==> src/rtl/mem_stage_pkg.sv <==
// Shared processor definitions for the memory stage: FSM encoding and the
// default timing/geometry parameters of the data memory.
package mem_stage_pkg;

   typedef enum logic [1:0] {
      IDLE   = 2'd0,
      ACCESS = 2'd1,
      DONE   = 2'd2
   } mem_state_t;

   localparam int          DEF_WAIT_CYCLES = 5;
   localparam int          DEF_DEPTH_WORDS = 64;
   localparam logic [31:0] DEF_BASE_ADDR   = 32'd1024;

   localparam int CNT_W = 4;

endpackage

==> src/rtl/mem_stage_data_memory.sv <==
// Word-addressed data memory: synchronous write, combinational read through a
// single word-index port.
module data_memory #(
   parameter int DEPTH_WORDS = 64,
   parameter int IDX_W       = 6
) (
   input  logic             clk,
   input  logic             we,
   input  logic [IDX_W-1:0] idx,
   input  logic [31:0]      wdata,
   output logic [31:0]      rdata
);

   logic [31:0] mem [DEPTH_WORDS];

   // NOTE: the array has no reset; its contents must survive a pipeline reset.
   always_ff @(posedge clk) begin
      if (we) begin
         mem[idx] <= wdata;
      end
   end

   assign rdata = mem[idx];

endmodule

==> src/rtl/mem_stage.sv <==
// Multi-cycle memory stage: captures a load/store, waits WAIT_CYCLES access
// cycles while stalling the pipeline, then performs it against data_memory.
module mem_stage
   import mem_stage_pkg::*;
#(
   parameter int          WAIT_CYCLES = DEF_WAIT_CYCLES,
   parameter int          DEPTH_WORDS = DEF_DEPTH_WORDS,
   parameter logic [31:0] BASE_ADDR   = DEF_BASE_ADDR
) (
   input  logic        clk,
   input  logic        rst,
   input  logic        mem_R_en,
   input  logic        mem_W_en,
   input  logic [31:0] alu_result,
   input  logic [31:0] val_rm,
   output logic [31:0] mem_read_value,
   output logic        ready,
   output logic        addr_err
);

   localparam int IDX_W = (DEPTH_WORDS > 1) ? $clog2(DEPTH_WORDS) : 1;

   mem_state_t       state, state_nxt;
   logic [CNT_W-1:0] cnt;
   logic [31:0]      addr_q;
   logic [31:0]      data_q;
   logic             store_q;

   logic             req;
   logic [31:0]      offset;
   logic             in_range;
   logic [IDX_W-1:0] word_idx;
   logic             last_access;
   logic             we;
   logic [31:0]      rdata;

   assign req         = mem_R_en | mem_W_en;
   assign offset      = addr_q - BASE_ADDR;
   assign in_range    = (addr_q >= BASE_ADDR) && ((offset >> 2) < 32'(DEPTH_WORDS));
   assign word_idx    = offset[IDX_W+1:2];
   assign last_access = (state == ACCESS) && (cnt == '0);
   // Gating on state means an asynchronous reset mid-store drops the write.
   assign we          = last_access && store_q && in_range;

   data_memory #(
      .DEPTH_WORDS(DEPTH_WORDS),
      .IDX_W      (IDX_W)
   ) u_data_memory (
      .clk  (clk),
      .we   (we),
      .idx  (word_idx),
      .wdata(data_q),
      .rdata(rdata)
   );

   // NOTE: sequential state uses non-blocking assignments so every register
   // samples pre-edge values regardless of process ordering.
   always_ff @(posedge clk or posedge rst) begin
      if (rst) begin
         state <= IDLE;
      end else begin
         state <= state_nxt;
      end
   end

   // NOTE: default assignment first keeps this purely combinational (no latch).
   always_comb begin
      state_nxt = state;
      case (state)
         IDLE:    if (req) state_nxt = ACCESS;
         ACCESS:  if (cnt == '0) state_nxt = DONE;
         DONE:    state_nxt = IDLE;
         default: state_nxt = IDLE;
      endcase
   end

   always_comb begin
      ready = 1'b0;
      case (state)
         IDLE:    ready = ~req;
         DONE:    ready = 1'b1;
         default: ready = 1'b0;
      endcase
   end

   always_ff @(posedge clk or posedge rst) begin
      if (rst) begin
         cnt            <= '0;
         addr_q         <= '0;
         data_q         <= '0;
         store_q        <= 1'b0;
         mem_read_value <= '0;
         addr_err       <= 1'b0;
      end else begin
         addr_err <= last_access && !in_range;
         case (state)
            IDLE: begin
               if (req) begin
                  addr_q  <= alu_result;
                  data_q  <= val_rm;
                  store_q <= mem_W_en;
                  cnt     <= CNT_W'(WAIT_CYCLES - 1);
               end
            end
            ACCESS: begin
               if (cnt != '0) begin
                  cnt <= cnt - 1'b1;
               end else if (!store_q) begin
                  mem_read_value <= in_range ? rdata : 32'd0;
               end
            end
            default: ;
         endcase
      end
   end

endmodule

==> config.mk <==
export PLATFORM = ihp-sg13g2
export DESIGN_NAME = mem_stage
export DESIGN_NICKNAME = d
export VERILOG_FILES = /design/src/rtl/mem_stage_pkg.sv /design/src/rtl/mem_stage_data_memory.sv /design/src/rtl/mem_stage.sv
export SDC_FILE = /design/constraint.sdc
export NUM_CORES = 2
export LEC_CHECK = 0
export BUFFER_PORTS_ARGS = -buffer_cell sg13g2_buf_4
export CORE_UTILIZATION = 55
export DETAILED_ROUTE_END_ITERATION = 12
export PLACE_DENSITY = 0.85
export SKIP_CTS_REPAIR_TIMING = 1
export SLEW_MARGIN = 0
export SYNTH_ARGS = -nofsm -noshare
export SYNTH_HDL_FRONTEND = slang
export SYNTH_SLANG_ARGS = --single-unit
==> constraint.sdc <==
create_clock -name clk -period 4.01 [get_ports clk]
set_clock_uncertainty 0.05 [all_clocks]
set_input_delay 0 -clock clk [delete_from_list [all_inputs] [get_ports clk]]
set_output_delay 0 -clock clk [all_outputs]
set_load 0.02 [all_outputs]
==> ihp-sg13g2_excerpts/config.mk <==
# Some lines of ihp-sg13g2/config.mk
# A value set with ?= is a default, which the design's own settings replace.
export DONT_USE_CELLS += \
sg13g2_lgcp_1 \
sg13g2_sighold \
sg13g2_slgcp_1 \
sg13g2_dfrbp_2
export CORE_MARGIN ?= 17.5
export PLACE_DENSITY ?= 0.65
export MIN_ROUTING_LAYER    ?= Metal2
export MAX_ROUTING_LAYER    ?= Metal5
==> ihp-sg13g2_excerpts/tech.lef <==
# Some lines of ihp-sg13g2/lef/sg13g2_tech.lef
LAYER Metal1
  TYPE ROUTING ;
  DIRECTION HORIZONTAL ;
  PITCH 0.42 ;
  WIDTH 0.16 ;
END Metal1
LAYER Metal2
  TYPE ROUTING ;
  DIRECTION VERTICAL ;
  PITCH 0.48 ;
  WIDTH 0.20 ;
END Metal2
LAYER Metal3
  TYPE ROUTING ;
  DIRECTION HORIZONTAL ;
  PITCH 0.42 ;
  WIDTH 0.20 ;
END Metal3
LAYER Metal4
  TYPE ROUTING ;
  DIRECTION VERTICAL ;
  PITCH 0.48 ;
  WIDTH 0.20 ;
END Metal4
LAYER Metal5
  TYPE ROUTING ;
  DIRECTION HORIZONTAL ;
  PITCH 0.42 ;
  WIDTH 0.20 ;
END Metal5
# Some lines of ihp-sg13g2/lef/sg13g2_stdcell.lef
SITE CoreSite
  CLASS CORE ;
  SIZE 0.48 BY 3.78 ;
END CoreSite
==> ihp-sg13g2_excerpts/setRC.tcl <==
# Some lines of ihp-sg13g2/setRC.tcl
# Resistance in kohm and capacitance in pF, per um of wire. Final timing uses extracted values instead.
set_layer_rc -layer Metal2 -resistance 2.53519E-03 -capacitance 1.69121E-04
set_layer_rc -layer Metal3 -resistance 1.54329E-03 -capacitance 1.82832E-04
set_layer_rc -layer Metal4 -resistance 6.31424E-04 -capacitance 1.66454E-04
set_layer_rc -layer Metal5 -resistance 6.84051E-04 -capacitance 8.57431E-05
set_wire_rc -signal -resistance 2.07259E-03 -capacitance 1.73072E-04
set_wire_rc -clock -resistance 2.48603E-03 -capacitance 1.44812E-04
==> ihp-sg13g2_excerpts/cells.lib <==
/* Parts of the Liberty data used for synthesis and timing (excerpt, values as in the source). It
   holds, for a selection of cell families, the type with the most total area after synthesis. It
   also covers part of the worst setup path after synthesis. Some of that path's arcs have their
   delay table, with only the index points near the path's slews and loads. Of an arc's conditions,
   only those that set its delay on the path are kept. The other tables are samples, cut to their
   first index points. Everything else is left out. */
/* ihp-sg13g2/lib/sg13g2_stdcell_typ_1p20V_25C.lib */
library (sg13g2_stdcell_typ_1p20V_25C) {
  delay_model : table_lookup;
  capacitive_load_unit (1,pf);
  leakage_power_unit : "1pW";
  time_unit : "1ns";
  voltage_unit : "1V";
  nom_temperature : 25;
  nom_voltage : 1.2;
  operating_conditions (sg13g2_stdcell_typ_1p20V_25C) {
    process : 1;
    temperature : 25;
    voltage : 1.2;
  }
  power_lut_template (POWER_7x7ds1) {
    variable_1 : input_transition_time;
    variable_2 : total_output_net_capacitance;
  }
  lu_table_template (TIMING_DELAY_7x7ds1) {
    variable_1 : input_net_transition;
    variable_2 : total_output_net_capacitance;
  }
  power_lut_template (passive_POWER_7x1ds1) {
    variable_1 : input_transition_time;
  }
  cell (sg13g2_and3_2) {
    area : 12.7008;
    pin (X) {
      direction : "output";
      function : "(A*B*C)";
      timing () {
        related_pin : "B";
        timing_sense : positive_unate;
        timing_type : combinational;
        cell_rise (TIMING_DELAY_7x7ds1) {
          index_1 ("0.0186, 0.0966, 0.174");
          index_2 ("0.001, 0.0468");
          values ( \
            "0.121094, 0.210044", \
            "0.153584, 0.242931", \
            "0.179479, 0.270298" \
          );
        }
      }
    }
    pin (A) {
      direction : "input";
      capacitance : 0.00255446;
    }
    pin (B) {
      direction : "input";
      capacitance : 0.00252396;
    }
    pin (C) {
      direction : "input";
      capacitance : 0.00252784;
    }
  }
  cell (sg13g2_buf_16) {
    area : 45.36;
    cell_leakage_power : 1385.39;
    pin (X) {
      direction : "output";
      function : "A";
    }
    pin (A) {
      direction : "input";
      capacitance : 0.0170499;
    }
  }
  cell (sg13g2_buf_8) {
    area : 23.5872;
    pin (X) {
      direction : "output";
      function : "A";
      timing () {
        related_pin : "A";
        timing_sense : positive_unate;
        timing_type : combinational;
        cell_rise (TIMING_DELAY_7x7ds1) {
          index_1 ("0.0186, 0.0966");
          index_2 ("0.001, 0.1872");
          values ( \
            "0.0558704, 0.128711", \
            "0.0936785, 0.167695" \
          );
        }
      }
    }
    pin (A) {
      direction : "input";
      capacitance : 0.00856578;
    }
  }
  cell (sg13g2_dfrbpq_1) {
    area : 48.9888;
    cell_leakage_power : 510.516;
    pin (Q) {
      direction : "output";
      function : "IQ";
    }
    pin (CLK) {
      direction : "input";
      capacitance : 0.00276968;
      internal_power () {
        rise_power (passive_POWER_7x1ds1) {
          index_1 ("0.0186, 0.0966, 0.174");
          values ( \
            "0.0110468, 0.0106605, 0.0106869" \
          );
        }
      }
    }
    pin (D) {
      direction : "input";
      capacitance : 0.00141962;
    }
    pin (RESET_B) {
      direction : "input";
      capacitance : 0.00508666;
    }
    ff (IQ,IQN) {
      clear : "RESET_B'";
      clocked_on : "CLK";
      next_state : "D";
    }
  }
  cell (sg13g2_inv_4) {
    area : 10.8864;
    pin (Y) {
      direction : "output";
      function : "!(A)";
      timing () {
        related_pin : "A";
        timing_sense : negative_unate;
        timing_type : combinational;
        cell_rise (TIMING_DELAY_7x7ds1) {
          index_1 ("0.0186, 0.0966");
          index_2 ("0.001, 0.0936, 0.156");
          values ( \
            "0.01671, 0.0844096, 0.127816", \
            "0.031066, 0.126824, 0.17191" \
          );
        }
      }
    }
    pin (A) {
      direction : "input";
      capacitance : 0.0112211;
    }
  }
  cell (sg13g2_mux2_1) {
    area : 18.144;
    cell_leakage_power : 246.339;
    pin (X) {
      direction : "output";
      function : "(!S*A0)+(S*A1)";
      timing () {
        related_pin : "S";
        timing_sense : negative_unate;
        timing_type : combinational;
        when : "(A0 * !A1)";
        cell_rise (TIMING_DELAY_7x7ds1) {
          index_1 ("0.0186, 0.0966, 0.174");
          index_2 ("0.001, 0.0234");
          values ( \
            "0.115562, 0.184804", \
            "0.148863, 0.218209", \
            "0.169573, 0.238893" \
          );
        }
      }
      internal_power () {
        related_pin : "S";
        rise_power (POWER_7x7ds1) {
          index_1 ("0.0186, 0.0966, 0.174");
          index_2 ("0.001, 0.0234, 0.039");
          values ( \
            "0.00907677, 0.00945737, 0.00948487", \
            "0.00898543, 0.00934673, 0.00940513", \
            "0.00895423, 0.00924473, 0.00930633" \
          );
        }
      }
    }
    pin (A0) {
      direction : "input";
      capacitance : 0.00278055;
    }
    pin (A1) {
      direction : "input";
      capacitance : 0.00288461;
    }
    pin (S) {
      direction : "input";
      capacitance : 0.00505031;
    }
  }
  cell (sg13g2_nand2_2) {
    area : 10.8864;
    pin (Y) {
      direction : "output";
      function : "!(A*B)";
      timing () {
        related_pin : "B";
        timing_sense : negative_unate;
        timing_type : combinational;
        cell_fall (TIMING_DELAY_7x7ds1) {
          index_1 ("0.0186, 0.0966, 0.174");
          index_2 ("0.001, 0.0468, 0.078");
          values ( \
            "0.0335398, 0.133185, 0.199677", \
            "0.0573555, 0.170153, 0.237361", \
            "0.0707263, 0.201703, 0.271956" \
          );
        }
      }
    }
    pin (A) {
      direction : "input";
      capacitance : 0.00559162;
    }
    pin (B) {
      direction : "input";
      capacitance : 0.00571313;
    }
  }
  cell (sg13g2_nor4_2) {
    area : 21.7728;
    pin (Y) {
      direction : "output";
      function : "!(A+B+C+D)";
      timing () {
        related_pin : "A";
        timing_sense : negative_unate;
        timing_type : combinational;
        cell_rise (TIMING_DELAY_7x7ds1) {
          index_1 ("0.0186, 0.0966, 0.174");
          index_2 ("0.001, 0.0468");
          values ( \
            "0.111204, 0.386114", \
            "0.13666, 0.41212", \
            "0.153314, 0.431654" \
          );
        }
      }
    }
    pin (A) {
      direction : "input";
      capacitance : 0.00575888;
    }
    pin (B) {
      direction : "input";
      capacitance : 0.00571716;
    }
    pin (C) {
      direction : "input";
      capacitance : 0.00567206;
    }
    pin (D) {
      direction : "input";
      capacitance : 0.00553397;
    }
  }
}
== Yosys cells after proc, flatten, opt, wreduce, memory -nomap -nowiden ==
Memory sizes are Yosys's and may differ from the RTL's.
Cells that the tools add are included.

* Register bits: 104
* Memory bits (writable): 2048
* Logic and storage cells: 45
* Memories: 1

{| class="wikitable"
|+ Memory list
! memory !! words !! bits a word !! read ports !! clocked after memory_dff !! write ports !! line !! RTL
|-
| u_data_memory.mem || 64 || 32 || 1 || 0 || 1 || mem_stage_data_memory.sv:14 || <nowiki>logic [31:0] mem [DEPTH_WORDS];</nowiki>
|}

* $add $sub $neg: 2
* Order comparisons: 2
* Equality and inequality tests: 5
* Multiplexer cells: 10
* Bitwise gates (word level): 4
* Reduce and logical (&&, ||, !) cells: 14

{| class="wikitable"
|+ Operators with widths
! cell !! number
|-
| 32-bit by 11-bit greater-or-equal comparator with 1-bit output, second input constant || 1
|-
| 32-bit two-way mux || 1
|-
| 32-bit by 11-bit subtractor with 32-bit output, second input constant || 1
|-
| 30-bit by 7-bit < comparator with 1-bit output, second input constant || 1
|-
| 4-bit two-way mux || 2
|-
| 4-bit case mux with 2 select lines || 1
|-
| 3-bit AND reduction || 2
|-
| 1-bit logical AND || 5
|-
| 4-bit logical NOT || 1
|-
| 2-bit two-way mux || 2
|-
| 2-bit by 1-bit != test with 1-bit output, second input constant || 2
|-
| 2-bit case mux with 2 select lines || 1
|-
| 2-bit AND reduction || 2
|-
| 4-bit nonzero test || 1
|-
| 4-bit by 1-bit subtractor with 4-bit output, second input constant || 1
|-
| 1-bit inverter || 3
|-
| 2-bit by 1-bit equality test with 1-bit output, second input constant || 1
|-
| 2-bit equality test, second input constant || 1
|-
| 2-bit logical NOT || 1
|-
| 1-bit two-way mux || 2
|-
| 2-bit != test, second input constant || 1
|-
| 1-bit case mux with 2 select lines || 1
|-
| 2-bit nonzero test || 1
|-
| 1-bit logical NOT || 1
|-
| 1-bit bitwise OR || 1
|}

== Logic depth before layout (Yosys ltp) ==
* Depth after elaboration: 6
* Gate-level depth with buffers: 12
* Gate-level depth less buffers: 8

== Hierarchy ==
A second synthesis with hierarchy kept.

* Cells, all modules: 7397
* Area total of the unflattened synthesis: 185599.4 µm²

{| class="wikitable"
|+ Modules (own cells, without submodules)
! module !! times used !! cells each !! area an instance (µm²) !! sequential area each (µm²)
|-
| data_memory || 1 || 7033 || 177685.0 || 100329.1
|-
| mem_stage || 1 || 364 || 7914.4 || 4996.9
|}

== Least setup slack after synthesis ==
No wires, ideal clock.

* Path type: reg-to-reg
* From: register cnt[0]
* To: memory u_data_memory.mem[54][12]
* Setup time: 0.118 ns
* Arrival time: 1.332 ns
* Data required time: 3.842 ns
* Slack: 2.510 ns
* Stages on the path, launching flop included: 13
* Path buffers: 5
* Clock period less this slack: 1.500 ns
* Path through: dfrbpq_1 buf_16 nor4_2 nand2_2 inv_4 and3_2 buf_8 and2_2 buf_16 nand2_2 buf_8 buf_16 mux2_1

* Word-level cells in the longest chain between the ends: 6

{| class="wikitable"
|+ RTL lines
! element !! line !! RTL
|-
| from (decl) || mem_stage.sv:24 || <nowiki>logic [CNT_W-1:0] cnt;</nowiki>
|-
| from (signal assigned) || mem_stage.sv:102 || <nowiki>cnt <= CNT_W'(WAIT_CYCLES - 1);</nowiki>
|-
| from (signal assigned) || mem_stage.sv:107 || <nowiki>cnt <= cnt - 1'b1;</nowiki>
|-
| 4-bit logical NOT || mem_stage.sv:41 || <nowiki>assign last_access = (state == ACCESS) && (cnt == '0);</nowiki>
|-
| 1-bit logical AND || mem_stage.sv:41 ||
|-
| 1-bit logical AND (2 in a row) || mem_stage.sv:43 || <nowiki>assign we = last_access && store_q && in_range;</nowiki>
|-
| 1-bit two-way mux || mem_stage_data_memory.sv:18 || <nowiki>if (we) begin</nowiki>
|-
| 1-bit two-way mux (not written as such) || mem_stage_data_memory.sv:19 || <nowiki>mem[idx] <= wdata;</nowiki>
|-
| to (decl) || mem_stage_data_memory.sv:14 ||
|}

No other way between the ends.

== Final worst setup path ==
* From: register addr_q[4]
* To: register mem_read_value[6]

* Word-level cells in the longest chain between the ends: 4
* Elaborated cells between the ends (all ways): 6
* Those cells by class: add/sub: 1; order compare: 2; mux: 1; reduce/logical: 1; memory: 1

{| class="wikitable"
|+ RTL lines
! element !! line !! RTL
|-
| from (decl) || mem_stage.sv:25 || <nowiki>logic [31:0] addr_q;</nowiki>
|-
| from (signal assigned) || mem_stage.sv:99 || <nowiki>addr_q <= alu_result;</nowiki>
|-
| 32-bit by 11-bit subtractor with 32-bit output || mem_stage.sv:38 || <nowiki>assign offset = addr_q - BASE_ADDR;</nowiki>
|-
| 30-bit by 7-bit < comparator with 1-bit output || mem_stage.sv:39 || <nowiki>assign in_range = (addr_q >= BASE_ADDR) && ((offset >> 2) < 32'(DEPTH_WORDS));</nowiki>
|-
| 1-bit logical AND || mem_stage.sv:39 ||
|-
| 32-bit two-way mux (*) || mem_stage.sv:109 || <nowiki>mem_read_value <= in_range ? rdata : 32'd0;</nowiki>
|-
| to (signal assigned) || mem_stage.sv:109 ||
|-
| to (decl) || mem_stage.sv:16 || <nowiki>output logic [31:0] mem_read_value,</nowiki>
|}

Every way passes the cells marked *; elsewhere a longest branch is shown, timed or not.
A chain may end at the register's enable or synchronous reset.

== Cells and area after synthesis, for the excerpt's cell types ==
{| class="wikitable"
|+ Instances and area
! library cell !! number !! total area (µm²)
|-
| dfrbpq_1 || 2150 || 105325.9
|-
| mux2_1 || 2505 || 45450.7
|-
| buf_16 || 195 || 8845.2
|-
| buf_8 || 165 || 3891.9
|-
| nand2_2 || 65 || 707.6
|-
| nor4_2 || 6 || 130.6
|-
| and3_2 || 1 || 12.7
|-
| inv_4 || 1 || 10.9
|-
| types not in the excerpt (30) || 2183 || 24416.8
|-
| all cells || 7271 || 188792.4
|}

== Slew, load and delay along the worst setup path after synthesis ==
No wires, ideal clock.

* Path type: reg-to-reg
* Launch clock arrival: 0.0000 ns

{| class="wikitable"
|+ Arcs
! library cell !! pins !! transitions !! slew at the input (ns) !! fanout !! load capacitance (pF) !! cell delay (ns)
|-
| dfrbpq_1 || CLK -> Q || rise -> fall || 0.0000 || 1 || 0.0168 || 0.1839
|-
| buf_16 || A -> X || fall -> fall || 0.0597 || 6 || 0.0209 || 0.0862
|-
| nor4_2 || A -> Y || fall -> rise || 0.0213 || 2 || 0.0082 || 0.1555
|-
| nand2_2 || B -> Y || rise -> fall || 0.1328 || 3 || 0.0169 || 0.1058
|-
| inv_4 || A -> Y || fall -> rise || 0.0727 || 3 || 0.0071 || 0.0324
|-
| and3_2 || B -> X || rise -> rise || 0.0249 || 1 || 0.0087 || 0.1387
|-
| buf_8 || A -> X || rise -> rise || 0.0452 || 8 || 0.0209 || 0.0766
|-
| and2_2 || B -> X || rise -> rise || 0.0252 || 1 || 0.0173 || 0.1170
|-
| buf_16 || A -> X || rise -> rise || 0.0537 || 8 || 0.0476 || 0.0822
|-
| nand2_2 || B -> Y || rise -> fall || 0.0273 || 1 || 0.0084 || 0.0526
|-
| buf_8 || A -> X || fall -> fall || 0.0523 || 5 || 0.0603 || 0.1001
|-
| buf_16 || A -> X || fall -> fall || 0.0388 || 10 || 0.0500 || 0.0815
|-
| mux2_1 || S -> X || fall -> rise || 0.0259 || 1 || 0.0014 || 0.1200
|}

* Arrival time: 1.3324 ns
* Data required time: 3.8422 ns
* Slack: 2.5098 ns

==> impl_metrics.ini <==
[timing]
fin_tns_setup_ps = 0
final-setup-viol-count = 0
fanout_violations = 1
fmax_mhz = 292.6
worstMarginPinSlew_ps = 954.7
max_slew_margin_pct = 61.93
slew_viol_final = 0
fin_crit_ps = 3418
period_share_pct = 85.24
worst_slack_ps = 591.9
rsz0062_at_grt = no
finalHoldViolCount = 0

[power_and_ir_drop]
combPwrFrac_pct = 19.4
vdd_drop_max_mv = 4.598
p_leak_nw = 9588
power.internal_w = 0.04728
power.density_nw_per_um2 = 293.5
p_switching_w = 0.01608
p_sw_share_pct = 25.38
p_clk_share_pct = 33.3
seq_power_share_pct = 47.4

[synth]
post_synth_num_cell_types = 38
yosys_warnings = 1
synth-seq-cells = 2150
synth_cells = 7271
syn_avg_cell_area_um2 = 25.97
yosysSeqAreaShare_pct = 55.79
netlist_area_um2 = 188800

[clocking]
path_clk_slew_ps = 30
clockRootBuffer = buf_16
clock_sinks = 2150
insertion_delay_ps = 460
cts_buffers = 350
cts_tree = built
clock_path_buffers = 4
ctsHtreeMaxLevel = 6

[die]
die_w_um = 620.9
die_y_um = 620.9
dieArea_um2 = 385500
taps = 0
core_area_um2 = 340900
io_pins = 102
fp-row-count = 154
start_util_pct = 55.39

[run_status]
outcome = finished, violations left
violations = fanout limit

[route]
finalWirelength_um = 450100
viasPerCell = 6.986
drtAntennaViolNets = 0
metal2Wirelength_um = 217700
drtPass1Iterations = 5
drt_iter0_markers = 6240
via_count = 71170
wl_metal4_um = 36120
wl_metal3_um = 194100
wl_per_cell_um = 44.18
drcViolationCount = 0

[layout]
synthToLayoutAreaGrowth_pct = 14.33
final_area_um2 = 215900
diodes = 0
layout_common_cells = mux2_1 (2505), dfrbpq_1 (2150), tiehi (2048), buf_1 (997), a22oi_1 (468)
num-nets-final = 10220
layout_commonest_cell = mux2_1
drive_gt1_share_pct = 6.900

[worst_hold_path]
min_to = cnt[3]$_DFFE_PP0P_
hold_path_class = register to register
hold_start = cnt[3]$_DFFE_PP0P_
holdPathStages = 1

[worst_setup_path]
cp-start-kind = register
r2r_end = mem_read_value[6]$_DFFE_PP0P_
path_class = register to register
rr_worst_depth = 12
timing.rr.start = addr_q[4]$_DFFE_PP0P_
cp.required_ps = 4290
critPathCaptureType = register
cp.arrival_ps = 3690
crit_fanout = 8
rrSetupSlack_ps = 590

[place]
hpwl_um = 324000
dp_slack_ps = 690.0
portBuffers = 99
gp_congestion = 0.5086
postPlaceCellArea_um2 = 196100

[run]
maxCapViolations = 0

[grt]
grt_max_degree = 17
antenna_found_initial = 1
grt_usage_pct = 14.25
grt_remaining_overflow = 0
grt_pass1_wl_um = 626300
first_global_vias = 70650
## cells by family after synthesis
| group | after synthesis | share of synthesized area, % |
|---|---|---|
| AO/OA/AOI/OAI | 1122 | 6.471 |
| other | 1 | 0.003844 |
| flip-flops | 2150 | 55.79 |
| AND/OR/NAND/NOR | 508 | 2.345 |
| XOR/XNOR | 1 | 0.007688 |
| multiplexers | 2603 | 26.05 |
| buffers and inverters | 886 | 9.331 |
## worst max-delay path, stage by stage, from the launching register on
cell and delay [ps]:
dfrbpq_1 450, buf_1 260, buf_1 280, nor2b_1 640, buf_2 360, buf_1 270
buf_1 290, a22oi_1 130, nor2_1 80, o21ai_1 210, nand3_1 100, nor3_1 70
a21oi_1 90
## metrics by stage
stage	utilization [%]	cells	hold slack [ps]	power, W
final	63.33	10190	242.6	0.06337
after global routing	63.33	10190	154.3	0.06448
after CTS	62.70	10060	-495.6	0.06255
after detailed placement	57.52	9668	117.2	0.04183
after global placement	57.52	9668	129.5	0.04159
after floorplan	-	9318	45.57	0.03779
## layer usage
layer	global-route usage (%)	share of wire (%)
Metal5	0.1867	0.49
Metal2	33.75	48
Metal4	1.572	8.0
Metal3	22.57	43
## power groups by stage
stage          combinational (W)  sequential (W)  clock, W
3_5_place_dp              0.0116          0.0302         0
4_1_cts                   0.0117          0.0300    0.0208
6_report                  0.0123          0.0300    0.0211
3_3_place_gp              0.0114          0.0302         0
5_1_grt                   0.0128          0.0300    0.0216
2_1_floorplan            0.00796          0.0298         0
## layout make-up
class	count	area, um^2
fillers	14440	125000
flip-flops and latches	2150	105300
multi-input cells	4234	65860
clock buffers	389	17650
tie cells	2048	14860
repair buffers	1354	12090
inverters	12	72.58
clock inverters	1	7.258
## synth_stat cells, drive strengths merged
master | number | area share (%)
mux2 | 2505 | 24
dfrbpq | 2150 | 56
buf | 874 | 9.3
a22oi | 468 | 2.7
o21ai | 260 | 1.2
a221oi | 211 | 1.6
nor2 | 182 | 0.70
a21oi | 167 | 0.80
nand2 | 158 | 0.73
mux4 | 98 | 2.0
and2 | 36 | 0.18
nand2b | 30 | 0.14
nand3 | 27 | 0.13
nor3 | 17 | 0.086
nor4 | 17 | 0.13
a21o | 16 | 0.11
nor2b | 14 | 0.069
inv | 12 | 0.038
nand4 | 8 | 0.046
and3 | 7 | 0.047
or2 | 6 | 0.029
and4 | 5 | 0.038
or3 | 1 | 0.0067
tiehi | 1 | 0.0038
xor2 | 1 | 0.0077
## worst max-delay path by stage
stage                                from                              to  slack (ps)  cells past startpoint
finish              addr_q[4]$_DFFE_PP0P_   mem_read_value[6]$_DFFE_PP0P_         590                     12
global route        addr_q[4]$_DFFE_PP0P_   mem_read_value[6]$_DFFE_PP0P_         490                     12
CTS                 addr_q[4]$_DFFE_PP0P_   mem_read_value[6]$_DFFE_PP0P_         650                     12
global placement    addr_q[4]$_DFFE_PP0P_   mem_read_value[6]$_DFFE_PP0P_         740                     12
floorplan                             rst              addr_err$_DFF_PP0_        2000                      1
detailed placement  addr_q[4]$_DFFE_PP0P_  mem_read_value[15]$_DFFE_PP0P_         690                     12
## sequential cells by signal, summed over array words and instances (netlist names)
register           cells
cnt                    4
addr_err               1
data_q                32
addr_q                30
u_data_memory.mem   2048
state                  2
mem_read_value        32
store_q                1
No activity file was read; power rests on OpenSTA's default activity.
